[src/rtl/rrf_free_list.sv]
// Retirement register file plus physical-register free list, fed by the ROB commit stream.
// Define RRF_STATS_EN to add saturating commit and allocation-stall counters.
module rrf_free_list #(
    parameter  int NUM_PHYS = 64,
    parameter  int NUM_ARCH = 32,
    localparam int PW       = $clog2(NUM_PHYS),
    localparam int FL_DEPTH = NUM_PHYS - NUM_ARCH,
    localparam int CW       = $clog2(FL_DEPTH) + 1,
    localparam int SW       = CW - 1
) (
    input  logic                   clk,
    input  logic                   rst,
    input  logic                   commit_valid,
    input  logic [PW-1:0]          commit_pd,
    input  logic [4:0]             commit_rd,
    input  logic                   commit_we,
    input  logic                   alloc_req,
    output logic [PW-1:0]          free_pd,
    output logic                   fl_empty,
    input  logic                   flush,
    output logic [NUM_ARCH*PW-1:0] rrf_map,
    output logic [CW-1:0]          fl_count
`ifdef RRF_STATS_EN
    ,
    output logic [31:0]            stat_commits,
    output logic [31:0]            stat_stalls
`endif
);

    localparam logic [CW-1:0] PTR_ONE  = {{(CW-1){1'b0}}, 1'b1};
    localparam logic [CW-1:0] PTR_ZERO = {CW{1'b0}};

    logic [PW-1:0] mem_q [FL_DEPTH];
    logic [PW-1:0] mem_d [FL_DEPTH];
    logic [PW-1:0] map_q [NUM_ARCH];
    logic [PW-1:0] map_d [NUM_ARCH];
    logic [CW-1:0] head_q, head_d;
    logic [CW-1:0] tail_q, tail_d;
    logic [CW-1:0] ret_q, ret_d;
    logic          push_s;
    logic          pop_s;

    // Pointer-derived status and the zero-latency head read.
    always_comb begin
        fl_empty = (head_q == tail_q);
        fl_count = tail_q - head_q;
        free_pd  = mem_q[head_q[SW-1:0]];
        for (int i = 0; i < NUM_ARCH; i++) begin
            rrf_map[i*PW +: PW] = map_q[i];
        end
    end

    // Commit returns the displaced mapping to the tail; flush rewinds head to the retire point.
    always_comb begin
        push_s = commit_valid && commit_we && (commit_rd != 5'd0);
        pop_s  = alloc_req && !fl_empty && !flush;
        mem_d  = mem_q;
        map_d  = map_q;
        tail_d = tail_q;
        ret_d  = ret_q;
        head_d = head_q;
        if (push_s) begin
            mem_d[tail_q[SW-1:0]] = map_q[commit_rd];
            map_d[commit_rd]      = commit_pd;
            tail_d                = tail_q + PTR_ONE;
            ret_d                 = ret_q + PTR_ONE;
        end else begin
            tail_d = tail_q;
            ret_d  = ret_q;
        end
        // The rewind target already includes this cycle's retirement.
        if (flush) begin
            head_d = ret_d;
        end else if (pop_s) begin
            head_d = head_q + PTR_ONE;
        end else begin
            head_d = head_q;
        end
    end

    // State registers; reset restores the identity map and a full free list of the upper phys regs.
    always_ff @(posedge clk) begin
        if (rst) begin
            for (int i = 0; i < FL_DEPTH; i++) begin
                mem_q[i] <= PW'(NUM_ARCH + i);
            end
            for (int i = 0; i < NUM_ARCH; i++) begin
                map_q[i] <= PW'(i);
            end
            head_q <= PTR_ZERO;
            ret_q  <= PTR_ZERO;
            tail_q <= CW'(FL_DEPTH);
        end else begin
            mem_q  <= mem_d;
            map_q  <= map_d;
            head_q <= head_d;
            ret_q  <= ret_d;
            tail_q <= tail_d;
        end
    end

`ifdef RRF_STATS_EN
    logic [31:0] commits_q, commits_d;
    logic [31:0] stalls_q, stalls_d;

    // Saturating event counters, untouched by flush.
    always_comb begin
        commits_d = commits_q;
        stalls_d  = stalls_q;
        if (commit_valid && (commits_q != 32'hFFFF_FFFF)) begin
            commits_d = commits_q + 32'd1;
        end else begin
            commits_d = commits_q;
        end
        if (alloc_req && fl_empty && (stalls_q != 32'hFFFF_FFFF)) begin
            stalls_d = stalls_q + 32'd1;
        end else begin
            stalls_d = stalls_q;
        end
    end

    // Counter registers.
    always_ff @(posedge clk) begin
        if (rst) begin
            commits_q <= 32'd0;
            stalls_q  <= 32'd0;
        end else begin
            commits_q <= commits_d;
            stalls_q  <= stalls_d;
        end
    end

    assign stat_commits = commits_q;
    assign stat_stalls  = stalls_q;
`endif

endmodule
[config.mk]
export PLATFORM = asap7
export DESIGN_NAME = rrf_free_list
export DESIGN_NICKNAME = d
export VERILOG_FILES = /design/src/rtl/rrf_free_list.sv
export SDC_FILE = /design/constraint.sdc
export NUM_CORES = 1
export LEC_CHECK = 0
export BUFFER_PORTS_ARGS = -buffer_cell BUFx4_ASAP7_75t_R
export CORE_MARGIN = 0.75
export CORE_UTILIZATION = 30
export CORNER = WC
export CTS_CLUSTER_DIAMETER = 5
export DETAILED_ROUTE_END_ITERATION = 8
export PLACE_DENSITY = 0.59
export REMOVE_ABC_BUFFERS = 1
export SLEW_MARGIN = 10
export SYNTH_ARGS = -nofsm -noshare
export SYNTH_HDL_FRONTEND = slang
export SYNTH_SLANG_ARGS = --single-unit
[constraint.sdc]
# times in ps, capacitances in fF
create_clock -name clk -period 1040 [get_ports clk]
set_input_delay 52 -clock clk [delete_from_list [all_inputs] [get_ports clk]]
set_output_delay 52 -clock clk [all_outputs]
set_load 2 [all_outputs]
[asap7_excerpts/config.mk]
# Excerpt of asap7/config.mk
# A value set with ?= is a default, which the design's own settings replace.
export DONT_USE_CELLS          = *x1p*_ASAP7* *xp*_ASAP7*
export DONT_USE_CELLS          += SDF* ICG*
export PLACE_DENSITY ?= 0.60
export MIN_ROUTING_LAYER       ?= M2
export MIN_CLK_ROUTING_LAYER   ?= M4
export MAX_ROUTING_LAYER       ?= M7
[asap7_excerpts/tech.lef]
# Excerpt of asap7/lef/asap7_tech_1x_201209.lef
LAYER M1
  TYPE ROUTING ;
  DIRECTION VERTICAL ;
  PITCH 0.036 ;
  WIDTH 0.018 ;
END M1
LAYER M2
  TYPE ROUTING ;
  DIRECTION HORIZONTAL ;
  WIDTH 0.018 ;
  PITCH 0.045 0.036 ;
END M2
LAYER M3
  TYPE ROUTING ;
  DIRECTION VERTICAL ;
  PITCH 0.036 ;
  WIDTH 0.018 ;
END M3
LAYER M4
  TYPE ROUTING ;
  DIRECTION HORIZONTAL ;
  PITCH 0.048 ;
  WIDTH 0.024 ;
END M4
LAYER M5
  TYPE ROUTING ;
  DIRECTION VERTICAL ;
  PITCH 0.048 ;
  WIDTH 0.024 ;
END M5
LAYER M6
  TYPE ROUTING ;
  DIRECTION HORIZONTAL ;
  PITCH 0.064 ;
  WIDTH 0.032 ;
END M6
LAYER M7
  TYPE ROUTING ;
  DIRECTION VERTICAL ;
  PITCH 0.064 ;
  WIDTH 0.032 ;
  TYPE ROUTING ;
  DIRECTION VERTICAL ;
END M7
# Excerpt of asap7/lef/asap7sc7p5t_28_R_1x_220121a.lef
SITE asap7sc7p5t
  CLASS CORE ;
  SIZE 0.054 BY 0.270 ;
END asap7sc7p5t
[asap7_excerpts/setRC.tcl]
# Excerpt of asap7/setRC.tcl
# kohm/um and fF/um, for estimates until the routed wires are extracted.
set_layer_rc -layer M2 -resistance 4.62311E-02 -capacitance 1.84542E-01
set_layer_rc -layer M3 -resistance 3.63251E-02 -capacitance 1.53955E-01
set_layer_rc -layer M4 -resistance 2.03083E-02 -capacitance 1.89434E-01
set_layer_rc -layer M5 -resistance 1.93005E-02 -capacitance 1.71593E-01
set_layer_rc -layer M6 -resistance 1.18619E-02 -capacitance 1.76146E-01
set_layer_rc -layer M7 -resistance 1.25311E-02 -capacitance 1.47030E-01
set_wire_rc -signal -resistance 3.23151E-02 -capacitance 1.73323E-01
set_wire_rc -clock -resistance 5.13971E-02 -capacitance 1.44549E-01
[asap7_excerpts/cells.lib]
/* Excerpt of the cell library that the flow read, with its values unchanged. It holds, for a
   selection of cell families, the type with the most total area after synthesis of run 1. Some
   cells of the worst setup path after layout of run 1 are included. Some of that path's arcs have
   their delay table, with only the index points near the path's slews and loads. Of an arc's
   conditions, only those that set its delay on the path are kept. All files have the units and
   conditions of the first. Other cells, attributes and tables are omitted. */
/* asap7/lib/NLDM/asap7sc7p5t_AO_RVT_SS_nldm_211120.lib.gz */
library (asap7sc7p5t_AO_RVT_SS_nldm_211120) {
  delay_model : table_lookup;
  capacitive_load_unit (1,ff);
  leakage_power_unit : "1pW";
  time_unit : "1ps";
  voltage_unit : "1V";
  nom_temperature : 100;
  nom_voltage : 0.63;
  operating_conditions (PVT_0P63V_100C) {
    process : 1;
    temperature : 100;
    voltage : 0.63;
  }
  lu_table_template (delay_template_7x7_x1) {
    variable_1 : input_net_transition;
    variable_2 : total_output_net_capacitance;
  }
  cell (AO21x1_ASAP7_75t_R) {
    area : 0.08748;
    leakage_power () {
      value : 1595.57;
    }
    pin (Y) {
      direction : output;
      function : "(A1 * A2) + (B)";
    }
    pin (A1) {
      direction : input;
      capacitance : 0.514506;
    }
    pin (A2) {
      direction : input;
      capacitance : 0.528252;
    }
    pin (B) {
      direction : input;
      capacitance : 0.529141;
    }
  }
  cell (AO31x2_ASAP7_75t_R) {
    area : 0.23328;
    pin (Y) {
      direction : output;
      function : "(A1 * A2 * A3) + (B)";
      timing () {
        related_pin : "B";
        timing_sense : positive_unate;
        timing_type : combinational;
        when : "(A1 * A2 * !A3)";
        cell_fall (delay_template_7x7_x1) {
          index_1 ("20, 40");
          index_2 ("1.44, 2.88, 5.76");
          values ( \
            "33.5773, 38.2375, 46.1895", \
            "39.8418, 44.4237, 52.3785" \
          );
        }
      }
    }
    pin (A1) {
      direction : input;
      capacitance : 1.02485;
    }
    pin (A2) {
      direction : input;
      capacitance : 0.952211;
    }
    pin (A3) {
      direction : input;
      capacitance : 0.942882;
    }
    pin (B) {
      direction : input;
      capacitance : 0.85922;
    }
  }
}
/* asap7/lib/NLDM/asap7sc7p5t_INVBUF_RVT_SS_nldm_220122.lib.gz */
library (asap7sc7p5t_INVBUF_RVT_SS_nldm_211120) {
  lu_table_template (delay_template_7x7_x1) {
    variable_1 : input_net_transition;
    variable_2 : total_output_net_capacitance;
  }
  cell (BUFx2_ASAP7_75t_R) {
    area : 0.0729;
    leakage_power () {
      value : 1885.9;
    }
    pin (Y) {
      direction : output;
      function : "A";
    }
    pin (A) {
      direction : input;
      capacitance : 0.5065;
    }
  }
  cell (BUFx4_ASAP7_75t_R) {
    area : 0.10206;
    pin (Y) {
      direction : output;
      function : "A";
      timing () {
        related_pin : "A";
        timing_sense : positive_unate;
        timing_type : combinational;
        cell_fall (delay_template_7x7_x1) {
          index_1 ("5, 10, 20, 40");
          index_2 ("2.88, 5.76");
          values ( \
            "39.754, 45.3062", \
            "41.3493, 46.899", \
            "44.8485, 50.4083", \
            "52.3152, 57.8161" \
          );
        }
      }
    }
    pin (A) {
      direction : input;
      capacitance : 0.511385;
    }
  }
  cell (INVx4_ASAP7_75t_R) {
    area : 0.08748;
    pin (Y) {
      direction : output;
      function : "!A";
      timing () {
        related_pin : "A";
        timing_sense : negative_unate;
        timing_type : combinational;
        cell_rise (delay_template_7x7_x1) {
          index_1 ("80, 160, 320");
          index_2 ("23.04, 46.08");
          values ( \
            "70.1159, 106.984", \
            "95.5096, 137.691", \
            "128.598, 187.184" \
          );
        }
      }
    }
    pin (A) {
      direction : input;
      capacitance : 2.17094;
    }
  }
}
/* asap7/lib/NLDM/asap7sc7p5t_OA_RVT_SS_nldm_211120.lib.gz */
library (asap7sc7p5t_OA_RVT_SS_nldm_211120) {
  lu_table_template (delay_template_7x7_x1) {
    variable_1 : input_net_transition;
    variable_2 : total_output_net_capacitance;
  }
  cell (OA211x2_ASAP7_75t_R) {
    area : 0.11664;
    leakage_power () {
      value : 2244.72;
    }
    pin (Y) {
      direction : output;
      function : "(A1 * B * C) + (A2 * B * C)";
      timing () {
        related_pin : "C";
        timing_sense : positive_unate;
        timing_type : combinational;
        when : "(A1 * A2 * B)";
        cell_fall (delay_template_7x7_x1) {
          index_1 ("5, 10, 20, 40");
          index_2 ("1.44, 2.88, 5.76");
          values ( \
            "55.3076, 61.622, 71.4805", \
            "56.8892, 63.1709, 73.0247", \
            "60.2558, 66.5479, 76.3532", \
            "67.6786, 73.9354, 83.786" \
          );
        }
      }
    }
    pin (A1) {
      direction : input;
      capacitance : 0.452518;
    }
    pin (A2) {
      direction : input;
      capacitance : 0.481403;
    }
    pin (B) {
      direction : input;
      capacitance : 0.364942;
    }
    pin (C) {
      direction : input;
      capacitance : 0.375156;
    }
  }
}
/* asap7/lib/NLDM/asap7sc7p5t_SEQ_RVT_SS_nldm_220123.lib */
library (asap7sc7p5t_SEQ_RVT_SS_nldm_220123) {
  lu_table_template (delay_template_7x7) {
    variable_1 : input_net_transition;
    variable_2 : total_output_net_capacitance;
  }
  cell (DFFHQNx1_ASAP7_75t_R) {
    area : 0.2916;
    leakage_power () {
      value : 3148.24;
    }
    pin (QN) {
      direction : output;
      function : "IQN";
    }
    pin (CLK) {
      direction : input;
      capacitance : 0.446638;
    }
    pin (D) {
      direction : input;
      capacitance : 0.524726;
    }
    ff (IQN,IQNN) {
      clocked_on : "CLK";
      next_state : "!D";
    }
  }
  cell (DFFHQNx3_ASAP7_75t_R) {
    area : 0.32076;
    pin (QN) {
      direction : output;
      function : "IQN";
      timing () {
        related_pin : "CLK";
        timing_sense : non_unate;
        timing_type : rising_edge;
        cell_fall (delay_template_7x7) {
          index_1 ("10, 20, 40");
          index_2 ("11.52, 23.04");
          values ( \
            "142.097, 169.209", \
            "145.661, 172.727", \
            "152.595, 179.669" \
          );
        }
      }
    }
    pin (CLK) {
      direction : input;
      capacitance : 0.447474;
    }
    pin (D) {
      direction : input;
      capacitance : 0.52504;
    }
    ff (IQN,IQNN) {
      clocked_on : "CLK";
      next_state : "!D";
    }
  }
}
/* asap7/lib/NLDM/asap7sc7p5t_SIMPLE_RVT_SS_nldm_211120.lib.gz */
library (asap7sc7p5t_SIMPLE_RVT_SS_nldm_211120) {
  lu_table_template (delay_template_7x7_x1) {
    variable_1 : input_net_transition;
    variable_2 : total_output_net_capacitance;
  }
  cell (NAND2x1_ASAP7_75t_R) {
    area : 0.08748;
    leakage_power () {
      value : 1019.9;
    }
    pin (Y) {
      direction : output;
      function : "(!A) + (!B)";
      timing () {
        related_pin : "B";
        timing_sense : negative_unate;
        timing_type : combinational;
        cell_fall (delay_template_7x7_x1) {
          index_1 ("40, 80");
          index_2 ("0.72, 1.44");
          values ( \
            "17.6222, 22.6604", \
            "22.5577, 29.4689" \
          );
        }
      }
    }
    pin (A) {
      direction : input;
      capacitance : 0.924899;
    }
    pin (B) {
      direction : input;
      capacitance : 0.924444;
    }
  }
  cell (OR5x1_ASAP7_75t_R) {
    area : 0.11664;
    pin (Y) {
      direction : output;
      function : "(A) + (B) + (C) + (D) + (E)";
      timing () {
        related_pin : "E";
        timing_sense : positive_unate;
        timing_type : combinational;
        cell_fall (delay_template_7x7_x1) {
          index_1 ("10, 20, 40");
          index_2 ("0.72, 1.44, 2.88");
          values ( \
            "71.802, 78.8959, 90.0949", \
            "73.7134, 80.7947, 91.9709", \
            "76.7967, 83.8743, 95.0801" \
          );
        }
      }
    }
    pin (A) {
      direction : input;
      capacitance : 0.483058;
    }
    pin (B) {
      direction : input;
      capacitance : 0.434739;
    }
    pin (C) {
      direction : input;
      capacitance : 0.433194;
    }
    pin (D) {
      direction : input;
      capacitance : 0.434474;
    }
    pin (E) {
      direction : input;
      capacitance : 0.47167;
    }
  }
}
* Cells and area after synthesis of run 1, for the excerpt's cell types *
cells by type
  cell              count  area of all instances (um^2)
  DFFHQNx1          396    115.474
  OA211x2           281    32.776
  NAND2x1           357    31.230
  AO21x1            245    21.433
  BUFx2             292    21.287
  OR5x1             11     1.283
  AO31x2            1      0.233
  other types (31)  1115   97.015
  total             2698   320.731

* Worst setup path after layout of run 1, arc by arc *
With extracted wires. A load is pins plus wire; the timer also models wire resistance, so a delay can differ from the table's value at that load.

start of the path
  kind = reg2out
  launch clock arrival = 140.1 ps

arcs
  cell      timing arc  edges         wire delay to the input (ps)  slew at the input (ps)  fanout  output load (fF)  arc delay (ps)
  DFFHQNx3  CLK to QN   rise to fall  0.0                           15.0                    24      20.19             160.2
  INVx4     A to Y      fall to rise  10.7                          127.9                   30      26.23             87.3
  BUFx16f   A to Y      rise to rise  9.5                           129.1                   39      30.44             64.1
  NAND2x1   B to Y      rise to fall  10.8                          55.4                    1       0.55              18.2
  OA211x2   C to Y      fall to fall  0.0                           19.9                    1       1.34              59.7
  OR5x1     E to Y      fall to fall  0.2                           24.6                    1       1.64              83.0
  OA211x2   B to Y      fall to fall  0.3                           37.3                    1       1.40              63.5
  AO31x2    B to Y      fall to fall  0.2                           26.1                    1       1.53              35.7
  BUFx4     A to Y      fall to fall  0.3                           16.3                    1       2.09              42.0

at the end point
  arrival = 785.9 ps
  data required time = 988.0 ps
  setup slack = 202.1 ps

==> impl_metrics.tcl, run 1 <==
set metrics [dict create \
    status "complete, no violations" \
    fmax_mhz 1190 \
    groute.usage.overall 0.0889 \
    synth_cells 2698 \
    num_io_pins 222 \
    syn_area_um2 321 \
    die_height_um 34.2 \
    cts_tree "done" \
    clk_pin_slew_ps 16 \
    route.antenna.remaining_nets 0 \
    grt_pass1_vias 20100 \
    post-dp-hpwl_um 6050 \
    rsz0062_at_grt "no" \
    final-setup-viol-count 0 \
    synth-main-ff-cell "DFFHQNx1" \
    die_w_um 34.2 \
    worstPathRequired_ps 988 \
    final.min_clock_period_ps 838 \
    finalClockSkew_ps 18.4 \
    crit_arrival_ps 786 \
    drive_gt1_frac 0.377 \
    seq_area_um2 116 \
    syn_to_final_growth_pct 9.33 \
    antenna_cells 0 \
    max_cap_violations 0 \
    routabilityCongestion 0.588 \
    whs_path_depth 3 \
    path_class "reg -> out" \
    worst_pin_slew_ps 233 \
    ys_seq_area_frac 0.360 \
    p_leak_nw 5270 \
    dr.first_iter.drc_count 590 \
    routed_wl_um 8870 \
    cts_root_buf "BUFx8" \
    syn_area_per_cell_um2 0.119 \
    yosys-top-cells-area "DFFHQNx1 (36%), OA211x2 (10%), NAND2x1 (9.7%), AO21x1 (6.7%), BUFx2 (6.6%)" \
    cts-htree-levels 3 \
    via_per_inst 7.88 \
    synth-seq-cells 396 \
    ctsResizeCount 0 \
    place_ws_ps 297 \
    clock_path_buffers 3 \
    worst-r2r-cell-count 7 \
    ir_drop_uv 1230 \
    endpoint_kind "output port" \
    fin_nets 2646 \
    critPathLaunchType "register" \
    grt_pass1_wl_um 12700 \
    portBuffers 215 \
    drv_slew 0 \
    grt_overflow 0 \
    clkLatencyLatePin_ps 144 \
    setup_slack_ps 202 \
    yosysTopAreaCell "DFFHQNx1" \
    row_count 120 \
    max_stage_delay_ps 160 \
    p_total_mw 1.08 \
    drc 0 \
    finalHoldViolCount 0 \
    crit_fanout 39 \
    path_cells "INVx4, BUFx16f, NAND2x1, OA211x2, OR5x1, OA211x2, AO31x2, BUFx4" \
    ys_types 38 \
    initial_utilization 0.303 \
    ys_warn_count 1 \
    crit_slowest_cell "DFFHQNx3" \
    core_area_um2 1060 \
    grt_max_degree 138 \
    drt_first_pass_iters 6 \
    async_flop_share 0 \
    multi_input_area_um2 155 \
    holdBufCountCts 4 \
    die_area_um2 1170 \
    cp_common_cell "OA211x2" \
    yosysTopAreaCellShare 0.360 \
    hold_class "in -> reg" \
    num-fill-cells 4805 \
    slew-limit-headroom 0.271 \
    power_density_nw_per_um2 3090 \
    cts_setup_buffers 0 \
    cts-buffers-inserted 68 \
    period_share 0.806 \
    num_vias 23500 \
    cts_num_sinks 396 \
    avgRoutedWirePerCell_um 2.98 \
]
[layout make-up]
| type | instances | area share |
|---|---|---|
| clock inverter | 32 | 0.0148 |
| timing repair buffer | 250 | 0.0751 |
| tap | 301 | 0.0250 |
| clock buffer | 91 | 0.0723 |
| multi-input combinational | 1584 | 0.442 |
| tie | 6 | 0.000748 |
| sequential | 396 | 0.329 |
| inverter | 321 | 0.0403 |
[final timing paths]
kind | start | to | slack, ps
worst max register to register | rrf_map[53] | mem_q[89] | 425
worst min-delay path | rst | rrf_map[67] | 8
worst max-delay path | head_q[0] | free_pd[5] | 202
worst min register to register | mem_q[191] | mem_q[191] | 99
[state kept, by name (all words and copies together) (netlist names)]
| name | cells |
|---|---|
| mem_q | 192 |
| head_q | 6 |
| tail_q | 6 |
| ret_q | 6 |
| rrf_map | 186 |
[where the power goes]
part / internal [mW] / switching [mW] / leakage (nW)
registers: 0.362 / 0.00328 / 1160
clock network: 0.419 / 0.209 / 615
logic: 0.0336 / 0.0521 / 3490
total: 0.814 / 0.265 / 5270
[cells in the final DEF, fill, tap and decap left out, types with 35 or more instances in the layout]
cell type / instances
AO21x1: 245
OA211x2: 281
OR3x1: 151
INVx1: 318
OA21x2: 111
BUFx16f: 62
NAND2x1: 357
DFFHQNx1: 395
OR2x2: 88
AND3x1: 43
BUFx4: 213
AND2x2: 116
NOR2x1: 41
OR4x1: 35
[cells in the mapped netlist (all sizes together) (16+ instances only)]
master  instances
AO22           29
AO21          245
AND3           43
BUF           396
OA21          111
OR3           151
XNOR2          16
OA211         281
DFFHQN        396
NOR2           42
AND4           16
OR4            35
AND2          116
INV           321
OR2            88
NAND2         357
[per-stage QoR]
stage / TNS [ps] / instances / hold WS [ps] / utilization / instance area, um^2
finish: 0 / 2981 / 8.26 / 0.331 / 351
global route: 0 / 2981 / 4.18 / 0.331 / 351
CTS: 0 / 2975 / 7.04 / 0.330 / 349
detailed placement: 0 / 2848 / 98.9 / 0.300 / 318
global placement: 0 / 2848 / 99.2 / 0.300 / 318
floorplan: -1254 / 2307 / 43.3 / - / 285
[worst max-delay path: cells and delay by family, from the launching register on]
| family | cells | cell delay, ps |
|---|---|---|
| AOI/OAI and AO/OA | 3 | 159 |
| buffers and inverters | 3 | 193 |
| DFF | 1 | 160 |
| and+or+nand+nor | 2 | 101 |
[cell families after synthesis]
| family | synth area share |
|---|---|
| simple gates | 0.240 |
| other cells | 0.000136 |
| xor+xnor | 0.0100 |
| buf+inv | 0.156 |
| fa+ha+maj | 0.00209 |
| flops | 0.360 |
| compound gates | 0.232 |
[per-layer routing]
metal | track usage | routed length, um | up-vias
M6 | 0 | 1 | 0
M1 | - | - | 8672
M4 | 0.0246 | 885 | 201
M2 | 0.217 | 3590 | 13000
M3 | 0.175 | 4210 | 1618
M5 | 0.0151 | 193 | 6
M7 | 0 | 0 | -
(Power assumes the default switching activity.)
==> run 2: changes to the inputs <==
- ABC_AREA: default -> 1
- PLACE_DENSITY: 0.59 -> 0.61
- clock period: 1040 -> 750 ps (I/O delays scaled with it)
==> impl_metrics.tcl, run 2 <==
set metrics [dict create \
    num_vias 22800 \
    max_stage_delay_ps 150 \
    syn_area_um2 300 \
    wl_m4_um 916 \
    synth-main-ff-cell "DFFHQNx1" \
    grt.m3_usage 0.171 \
    cts_root_buf "BUFx8" \
    status "complete, no violations" \
    regToRegSetupSlack_ps 143 \
    p_leak_nw 4960 \
    final-setup-viol-count 0 \
    cts_tree "done" \
    grt_use_m4 0.0319 \
    core_area_um2 989 \
    num_io_pins 222 \
    route.antenna.remaining_nets 0 \
    p_sw_frac 0.251 \
    ys_types 30 \
    path_class "reg -> out" \
    drt_first_pass_iters 4 \
    final_common_cell "DFFHQNx1" \
    syn_to_final_growth_pct 18.6 \
    yosysMostFrequentCell "DFFHQNx1" \
    fin_nets 2624 \
    setup_slack_ps 30.7 \
    row_count 116 \
    hold_ws_ps 8.06 \
    slew-limit-headroom 0.224 \
    synth-seq-cells 396 \
    crit_slowest_cell "DFFHQNx3" \
    layout_common_cells "DFFHQNx1 (392), INVx1 (383), AO21x1 (333), AOI21x1 (306), BUFx4 (214)" \
    p_total_mw 1.60 \
    drive_gt1_frac 0.240 \
    top_register "mem_q" \
    crit_arrival_ps 682 \
    yosys-top-cells-area "DFFHQNx1 (38%), AOI21x1 (12%), AO21x1 (9.7%), OAI21x1 (7.9%), OA21x2 (6.3%)" \
    period_share 0.959 \
    max_cap_violations 0 \
    synth_cells 2432 \
    path_delay_family "buffers and inverters" \
    critPathLaunchType "register" \
    grt_overflow 0 \
    routed_wl_um 8440 \
    yosysTopAreaCell "DFFHQNx1" \
    clk_pin_slew_ps 15 \
    ys_seq_area_frac 0.384 \
    initial_utilization 0.304 \
    rsz0062_at_grt "no" \
    die_height_um 33.1 \
    finalClockSkew_ps 16.0 \
    die_w_um 33.1 \
    wl_m2_um 3440 \
    netSwitchingPower_uw 403 \
    clockPowerShare 0.589 \
    place_ws_ps 139 \
    via_per_inst 7.72 \
    clkLatencyLatePin_ps 145 \
    dp_cells 2804 \
    clock_path_buffers 3 \
    cts-buffers-inserted 73 \
    route.m3.wl_um 3920 \
    busiest_layer "M2" \
    ir_drop_uv 2360 \
    grt_pass1_vias 19800 \
    routabilityCongestion 0.584 \
    finalHoldViolCount 0 \
    drv_slew 0 \
    crit_fanout 31 \
    cts-htree-levels 3 \
    groute.usage.overall 0.0900 \
    path_cells "INVx6, BUFx5, OA21x2, OAI21x1, AND3x1, OAI21x1, NOR2x1, NOR2x1, BUFx4" \
    synthTopCellsByCount "DFFHQNx1 (396), INVx1 (388), AO21x1 (333)" \
    p_int_mw 1.20 \
    dr.first_iter.drc_count 322 \
    postPlaceCellArea_um2 321 \
    die_area_um2 1100 \
    grt_util_m2 0.223 \
    worst_pin_slew_ps 248 \
    cp_num_buf_inv 3 \
    fin_cells 2957 \
    ys_warn_count 1 \
    seq_power_share 0.316 \
    worstPathRequired_ps 713 \
    hold_class "in -> reg" \
    final_area_um2 356 \
    avgRoutedWirePerCell_um 2.85 \
    grt_max_degree 95 \
    final.min_clock_period_ps 719 \
    antenna_cells 0 \
    yosysTopAreaCellShare 0.384 \
    power_density_nw_per_um2 4500 \
    drc 0 \
    post-dp-hpwl_um 5730 \
    fmax_mhz 1390 \
    portBuffers 215 \
    cts_num_sinks 396 \
    pwr-share-comb 0.096 \
    syn_area_per_cell_um2 0.124 \
    grt_pass1_wl_um 12200 \
    endpoint_kind "output port" \
    largest_register_ff_count 192 \
    async_flop_share 0 \
]
==> run 2: cell types whose count changed after synthesis, sizes merged, moves of 88 or more <==
cell	before	now
NAND2	357	78
BUF	396	179
AOI21	1	306
OAI21	0	204
OR3	151	29
AO21	245	333
AND2	116	12
OA211	281	1
==> run 2: logic make-up after synthesis <==
group / synth area share
compound gates: 0.405
xor+xnor: 0.00801
fa+ha+maj: 0.00223
buf+inv: 0.102
flops: 0.384
other cells: 0.000146
simple gates: 0.0982
==> run 2: power by group through the flow <==
stage	combinational (mW)	clock [mW]	sequential, mW
final	0.154	0.945	0.507
after global routing	0.160	0.973	0.506
after global placement	0.152	0	0.519
after floorplan	0.106	0	0.522
after detailed placement	0.152	0	0.519
after CTS	0.153	0.949	0.507
==> run 2: path summary, 6_finish.rpt <==
path,start,end,cells past startpoint
worst min-delay path,flush,head_q[2],5
worst min register to register,rrf_map[143],rrf_map[143],1
worst max register to register,head_q[0],head_q[2],7
worst max-delay path,head_q[0],free_pd[3],9
==> run 2: final cells by class <==
| type | instances | area, um^2 |
|---|---|---|
| timing repair buffer | 272 | 27.1 |
| inverter | 389 | 17.2 |
| clock inverter | 35 | 5.51 |
| tap | 291 | 8.49 |
| clock buffer | 101 | 28.1 |
| fill | 4765 | 633 |
| multi-input combinational | 1467 | 154 |
| tie | 6 | 0.262 |
| sequential | 396 | 116 |
==> run 2: repair_timing <==
action / in CTS / in global routing
endpoints found under the hold margin: 87 / 1
hold buffers: 15 / 1
setup endpoints to repair: 4 / 6
gates resized for setup: 1 / 2
setup buffers: 0 / 1
==> run 2: through the flow <==
stage | util | TNS [ps]
after detailed placement | 0.325 | 0
after CTS | 0.360 | 0
after global routing | 0.360 | 0
after floorplan | - | -29072
final | 0.360 | 0
after global placement | 0.325 | 0
==> run 2: worst register-to-register path: stages (launching register included) <==
cell	delay (ps)
DFFHQNx3	134
BUFx3	130
XNOR2x2	110
NAND3x1	31
OAI21x1	42
NAND2x1	65
AND3x1	58
NOR2x1	18
==> run 2: metal layers <==
layer  vias to the layer above  part of all wire
M7                           -                 0
M2                       12800              0.41
M4                         210              0.11
M1                        8460                 -
M3                        1397              0.46
M6                           0                 0
M5                           4             0.019
==> run 3: changes to the inputs <==
- CORE_UTILIZATION: 30 -> 45
- PLACE_DENSITY: 0.61 -> 0.79
- clock period: 750 -> 610 ps (I/O delays scaled with it)
==> impl_metrics.tcl, run 3 (same netlist as run 2, synthesis figures left out) <==
set metrics [dict create \
    fmax_mhz 1590 \
    fin_util 0.538 \
    routed_wl_um 7940 \
    grt_pass1_wl_um 11900 \
    cts_root_buf "BUFx8" \
    multi_input_area_um2 154 \
    max_cap_violations 0 \
    crit-reg2reg-launch "tail_q[3]" \
    post-dp-hpwl_um 5460 \
    grt_pass1_vias 21100 \
    period_share 1.03 \
    grt_overflow 0 \
    final-setup-viol-count 7 \
    cp_common_cell "NOR2x1" \
    cts_tree "done" \
    crit_slowest_cell "DFFHQNx3" \
    drive_gt1_frac 0.248 \
    power_density_nw_per_um2 5180 \
    drc 0 \
    setup_slack_ps -17.6 \
    core_area_um2 662 \
    largest_register_ff_count 192 \
    cp_num_buf_inv 3 \
    seq_area_um2 116 \
    worst_pin_slew_ps 241 \
    groute.usage.overall 0.127 \
    die_height_um 27.3 \
    portBuffers 215 \
    route.antenna.remaining_nets 0 \
    path_cells "INVx6, BUFx12f, OA21x2, OAI21x1, AO21x1, AOI21x1, NOR2x1, NOR2x1, BUFx4" \
    slew-limit-headroom 0.248 \
    rsz0062_at_grt "yes" \
    final.min_clock_period_ps 628 \
    place_ws_ps 71.2 \
    path_class "reg -> out" \
    row_count 95 \
    layout_common_cells "DFFHQNx1 (393), INVx1 (382), AO21x1 (333), AOI21x1 (306), BUFx4 (212)" \
    fin_nets 2654 \
    clock_path_buffers 3 \
    ir_drop_uv 2560 \
    crit_start "head_q[0]" \
    initial_utilization 0.454 \
    drt_first_pass_iters 4 \
    final_common_cell "DFFHQNx1" \
    worstPathRequired_ps 580 \
    syn_to_final_growth_pct 18.6 \
    num-fill-cells 3029 \
    avgRoutedWirePerCell_um 2.71 \
    die_area_um2 747 \
    grt_max_degree 79 \
    p_leak_nw 4990 \
    finalClockSkew_ps 20.2 \
    hold_class "in -> reg" \
    violations "setup timing" \
    num_vias 23200 \
    endpoint_kind "output port" \
    critPathLaunchType "register" \
    clk_pin_slew_ps 19 \
    via_per_inst 7.93 \
    path_delay_family "flip-flops" \
    cts-htree-levels 2 \
    top_register "mem_q" \
    crit_arrival_ps 597 \
    cts-buffers-inserted 61 \
    crit_fanout 12 \
    status "complete, but fails checks" \
    final_area_um2 356 \
    finalHoldViolCount 0 \
    die_w_um 27.3 \
    antenna_cells 0 \
    postPlaceCellArea_um2 321 \
    num_io_pins 222 \
    clkLatencyLatePin_ps 155 \
    cts_num_sinks 396 \
    dr.first_iter.drc_count 508 \
    routabilityCongestion 0.615 \
    min_from "commit_pd[0]" \
    drv_slew 0 \
    max_stage_delay_ps 138 \
]
-- run 3: changes by cell type in the layout (fill, tap and decap cells not counted), sizes merged --
cell,before,now
INV,416,407
BUF,373,400
CKINVDC,8,12
-- run 3: timing repair --
action	CTS	global route
pin swaps	4	1
endpoints found under the hold margin	160	0
setup endpoints to repair	11	8
hold buffers	27	0
setup buffers	13	0
cloned	1	1
-- run 3: final cells by class --
| type | count | area share |
|---|---|---|
| inverters | 389 | 0.0485 |
| tie cells | 6 | 0.000736 |
| clock inverters | 30 | 0.0160 |
| flip-flops and latches | 396 | 0.324 |
| repair buffers | 314 | 0.0899 |
| multi-input cells | 1467 | 0.433 |
| well taps | 238 | 0.0195 |
| clock buffers | 86 | 0.0678 |
-- run 3: per-stage QoR --
stage | hold slack [ps] | TNS [ps] | cells | power (mW)
finish | 10.9 | -77.3 | 2926 | 1.85
global route | 3.44 | -228 | 2926 | 1.88
CTS | 0.182 | -33.6 | 2925 | 1.85
detailed placement | 78.2 | 0 | 2768 | 0.822
global placement | 77.3 | 0 | 2768 | 0.820
floorplan | 21.8 | -67270 | 2258 | 0.771
-- run 3: worst paths after layout --
check                endpoint  slack (ps)  depth (start not counted)
setup / recovery   free_pd[2]         -18                          9
hold / removal    rrf_map[18]          11                          4
setup reg to reg   mem_q[122]          74                          6
hold reg to reg   rrf_map[64]          77                          1
-- run 3: worst register-to-register path, delay by kind of cell, from the launching register on --
family	cells	stage delay, ps
flops	1	134
buf+inv	2	137
simple gates	2	164
compound gates	2	74
-- run 3: routing by layer --
layer  global-route usage  vias up  routed length [um]  part of all wire
M7                      0        -                   0                 0
M6                      0        0                   0                 0
M5                 0.0248        0                 226             0.028
M4                 0.0434      255                1200              0.15
M3                  0.264     1929                3950              0.50
M2                  0.286    12500                2570              0.32
M1                      -     8512                   -                 -
-- run 3: report_power, final --
group	switching, mW	internal [mW]
sequential	0.00390	0.615
combinational	0.121	0.0734
clock	0.341	0.687
